File: config.mk
export PLATFORM = ihp-sg13g2
export DESIGN_NAME = lfsr32
export DESIGN_NICKNAME = d
export VERILOG_FILES = /design/src/rtl/add_chk_pkg.sv /design/src/rtl/lfsr32.sv
export SDC_FILE = /design/constraint.sdc
export NUM_CORES = 1
export LEC_CHECK = 0
export BUFFER_PORTS_ARGS = -buffer_cell sg13g2_buf_1
export CAP_MARGIN = 25
export CORE_UTILIZATION = 35
export DETAILED_ROUTE_END_ITERATION = 7
export PLACE_DENSITY = 0.68
export SLEW_MARGIN = 15
export SYNTH_ARGS = -nofsm -noshare
export SYNTH_HDL_FRONTEND = slang
export SYNTH_SLANG_ARGS = --single-unit
File: constraint.sdc
create_clock -name clk -period 0.8 [get_ports clk]
set_input_delay 0.2 -clock clk [delete_from_list [all_inputs] [get_ports clk]]
set_output_delay 0.2 -clock clk [all_outputs]
set_load 0.02 [all_outputs]
File: src/rtl/add_chk_pkg.sv
// Shared types and helpers for the adder stimulus/response checker:
// FSM states, the Galois LFSR step and the fixed corner-vector table.
package add_chk_pkg;

  typedef enum logic [1:0] {
    ST_IDLE,
    ST_RUN,
    ST_DRAIN,
    ST_DONE
  } chk_state_e;

  // Right-shifting Galois form of the x^32+x^22+x^2+x+1 polynomial
  localparam logic [31:0] LFSR_TAPS = 32'h8020_0003;

  function automatic logic [31:0] lfsr_step(input logic [31:0] s);
    return {1'b0, s[31:1]} ^ (s[0] ? LFSR_TAPS : 32'h0);
  endfunction

  // Returns {a, b}, each right-aligned in a 32-bit half and masked to width.
  function automatic logic [63:0] corner_pair(input logic [1:0] idx, input int unsigned width);
    logic [31:0] m;
    m = (width >= 32) ? 32'hFFFF_FFFF : ((32'h1 << width) - 32'h1);
    case (idx)
      2'd0:    return 64'h0;
      2'd1:    return {m, 32'h1};
      2'd2:    return {m, m};
      default: return {32'hAAAA_AAAA & m, 32'h5555_5555 & m};
    endcase
  endfunction

endpackage

File: src/rtl/lfsr32.sv
// 32-bit Galois LFSR with seed load and advance enable; load+advance
// together yields the state one step past the seed.
module lfsr32
  import add_chk_pkg::*;
#(
  parameter logic [31:0] SEED = 32'h0000_0001
) (
  input  logic        clk,
  input  logic        rst,
  input  logic        load,
  input  logic        advance,
  output logic [31:0] state
);

  logic [31:0] state_q;
  logic [31:0] state_d;

  always_comb begin
    state_d = state_q;
    if (load && advance) begin
      state_d = lfsr_step(SEED);
    end else if (load) begin
      state_d = SEED;
    end else if (advance) begin
      state_d = lfsr_step(state_q);
    end
  end

  always_ff @(posedge clk) begin
    if (rst) begin
      state_q <= SEED;
    end else begin
      state_q <= state_d;
    end
  end

  assign state = state_q;

endmodule

==> results.py <==
metrics = {
    "status": {
        "status": "finished, final reports clean",
    },
    "worst_setup_path": {
        "cp_slowest_stage_delay_ns": 0.20,
        "cpLargestDelayFamily": "flip-flops",
        "crit_path_cell_trace": "buf_1",
        "critPathLaunchType": "register",
        "critical_path_required_ns": 0.60,
        "arrival_ns": 0.55,
        "end_kind": "output port",
        "crit_fanout": 3,
        "crit_type": "reg -> out",
        "slowest_stage": "dfrbpq_1",
        "cp.buffers_inverters": 1,
    },
    "grt": {
        "overflow": 0,
        "grt_first_pass_wirelength_um": 7236,
        "grt_pass1_vias": 1198,
        "grt_max_degree": 9,
        "track_usage": 0.04573,
        "antenna_found_initial": 0,
    },
    "layout": {
        "largest_reg_flops": 32,
        "drive_gt1_frac": 0.2478,
        "nNetsFinal": 232,
        "filler_cell_count": 438,
        "area_growth_pct": 30.46,
        "antenna_cells": 0,
        "fin_area_sq_um": 3458,
    },
    "synthesis": {
        "yosys_register_bits": 32,
        "synth_compound_area_frac": 0.1424,
        "synth_top_area_frac": 0.5914,
        "synth_most_common_cell": "dfrbpq_1",
        "synthTopCellsByArea": "dfrbpq_1 59%, nand2b_1 11%, nand2_1 7.7%",
        "ys_seq_area_frac": 0.5914,
        "synth_xor_area_frac": 0.01095,
        "synth_commonest_cells": "32 x dfrbpq_1, 31 x nand2b_1, 28 x nand2_1",
        "yosys.area_share.simple": 0.1964,
        "synth-main-ff-cell": "dfrbpq_1",
        "synth_area_sq_um": 2651,
        "synth_cell_types": 17,
        "syn_avg_cell_area_sq_um": 18.54,
        "synth_top_cell_by_area": "dfrbpq_1",
        "synthMuxAreaShare": 0,
        "syn_inst": 143,
        "synth_warnings": 1,
        "synth_comb_area_leader": "simple AND/OR/NAND/NOR gates",
    },
    "pwr": {
        "p_per_area_nw_per_um2": 899.5,
        "peakVddDrop_mv": 4.698,
        "leakage_nw": 247.8,
    },
    "sta": {
        "finalMaxSlewViolations": 0,
        "setup_viol": 0,
        "clock.fmax_ghz": 1.330,
        "hold_viol_final": 0,
        "slew_headroom": 0.9408,
        "drv_fanout": 0,
        "finClkSkew_ns": 0.002322,
        "worst_pin_slew_ns": 0.1483,
        "setup_ws_ns": 0.04810,
        "period_share": 0.9399,
        "rsz0062_at_grt": "false",
        "layout_min_cycle_time_ns": 0.7519,
    },
    "die": {
        "die_h_um": 122.0,
        "well_tap_count": 0,
        "die_area_sq_um": 14890,
        "start_util": 0.3689,
        "core_sq_um": 7185,
        "die_w_um": 122.0,
        "rows": 22,
        "io_pins": 36,
    },
    "drt": {
        "wl_per_cell_um": 20.09,
        "ant_nets": 0,
        "metal4WireLength_um": 41,
        "drc": 0,
        "via_per_inst": 4.823,
        "drt_iter0_markers": 35,
        "drt_wl_total_um": 4540,
        "wl_metal2_um": 2609,
        "drt_first_pass_iters": 4,
        "num_vias": 1090,
        "wl_metal3_um": 1889,
    },
    "placement": {
        "hpwlAfterDp_um": 3514,
        "dp_slack_ns": -0.01310,
        "portBuffers": 35,
        "routabilityCongestion": 0.4576,
        "dpl_cell_area_sq_um": 3241,
    },
    "cts": {
        "cts_root_buf": "buf_4",
        "cts.sinks": 32,
        "postCtsHoldBufs": 0,
        "cts_max_path_buffers": 2,
        "htreeDepth": 3,
        "clk-insertion-delay-late_ns": 0.22,
        "cts_tree": "done",
        "clkTransAtPathRegs_ns": 0.04,
        "post-cts-setup-buffer-count": 0,
        "numCtsBuffers": 9,
    },
    "hold_path": {
        "hold_path_class": "in -> reg",
    },
    "job": {
        "maxCapViolations": 0,
    },
}
worst paths after layout:
path                            slack [ns]                endpoint  cells after the start                   start
worst min register to register        0.30  state[19]$_SDFFE_PP0P_                      2  state[20]$_SDFFE_PP0P_
worst min-delay path                  0.21  state[21]$_SDFFE_PP0P_                      3                     rst
worst max-delay path                  0.05                state[7]                      1   state[7]$_SDFFE_PP0P_
worst max register to register        0.17   state[1]$_SDFFE_PP0P_                      2   state[0]$_SDFFE_PP1P_
cells by family after synthesis:
group	after synthesis
AND/OR/NAND/NOR	63
AO/OA/AOI/OAI	33
flip-flops	32
buffers and inverters	12
XOR/XNOR	2
other	1
report_power, final:
part,total (mW),internal [mW],switching (mW)
sequential,2.18,2.17,0.00888
combinational,0.173,0.0889,0.0838
clock,0.758,0.410,0.348
total,3.11,2.67,0.440
cell type report:
type | count | area (sq um) | area share
Clock buffer | 9 | 130.6 | 0.03778
Inverter | 2 | 10.89 | 0.003148
Multi-Input combinational cell | 98 | 927.2 | 0.2681
Sequential cell | 32 | 1573 | 0.4549
Tie cell | 32 | 232.2 | 0.06716
Timing Repair Buffer | 53 | 584.2 | 0.1689
per-layer routing:
metal,GRT usage,share of wire,vias to the layer above
Metal3,0.07063,0.42,7
Metal4,0,0.0090,0
Metal1,-,-,624
Metal5,0,0,-
Metal2,0.1178,0.57,459
per-stage QoR:
step / hold slack [ns] / power [mW] / utilization / TNS (ns) / std cells
4_1_cts: 0.1935 / 3.134 / 0.4697 / 0 / 226
2_1_floorplan: 0.2558 / 2.311 / - / 0 / 174
5_1_grt: 0.1968 / 3.225 / 0.4813 / 0 / 226
6_report: 0.2149 / 3.111 / 0.4813 / 0 / 226
3_5_place_dp: 0.2960 / 2.365 / 0.4510 / -0.05027 / 217
3_3_place_gp: 0.2934 / 2.363 / 0.4510 / -0.02653 / 217
placed cells by master (no fill, tap or decap), drive strengths merged:
cell type,netlist,layout
or2,1,1
a21oi,28,28
buf,10,62
inv,2,2
tiehi,1,32
a221oi,3,3
nor2b,2,2
nand3,1,1
nand2b,31,31
dfrbpq,32,32
nand2,28,28
a21o,2,2
xnor2,2,2
repair_timing:
item,4_1_cts,5_1_grt
hold endpoints to repair,0,0
resized for setup,2,25
endpoints found under the setup margin,1,21
pin swaps,0,0
(Power assumes the default switching activity.)
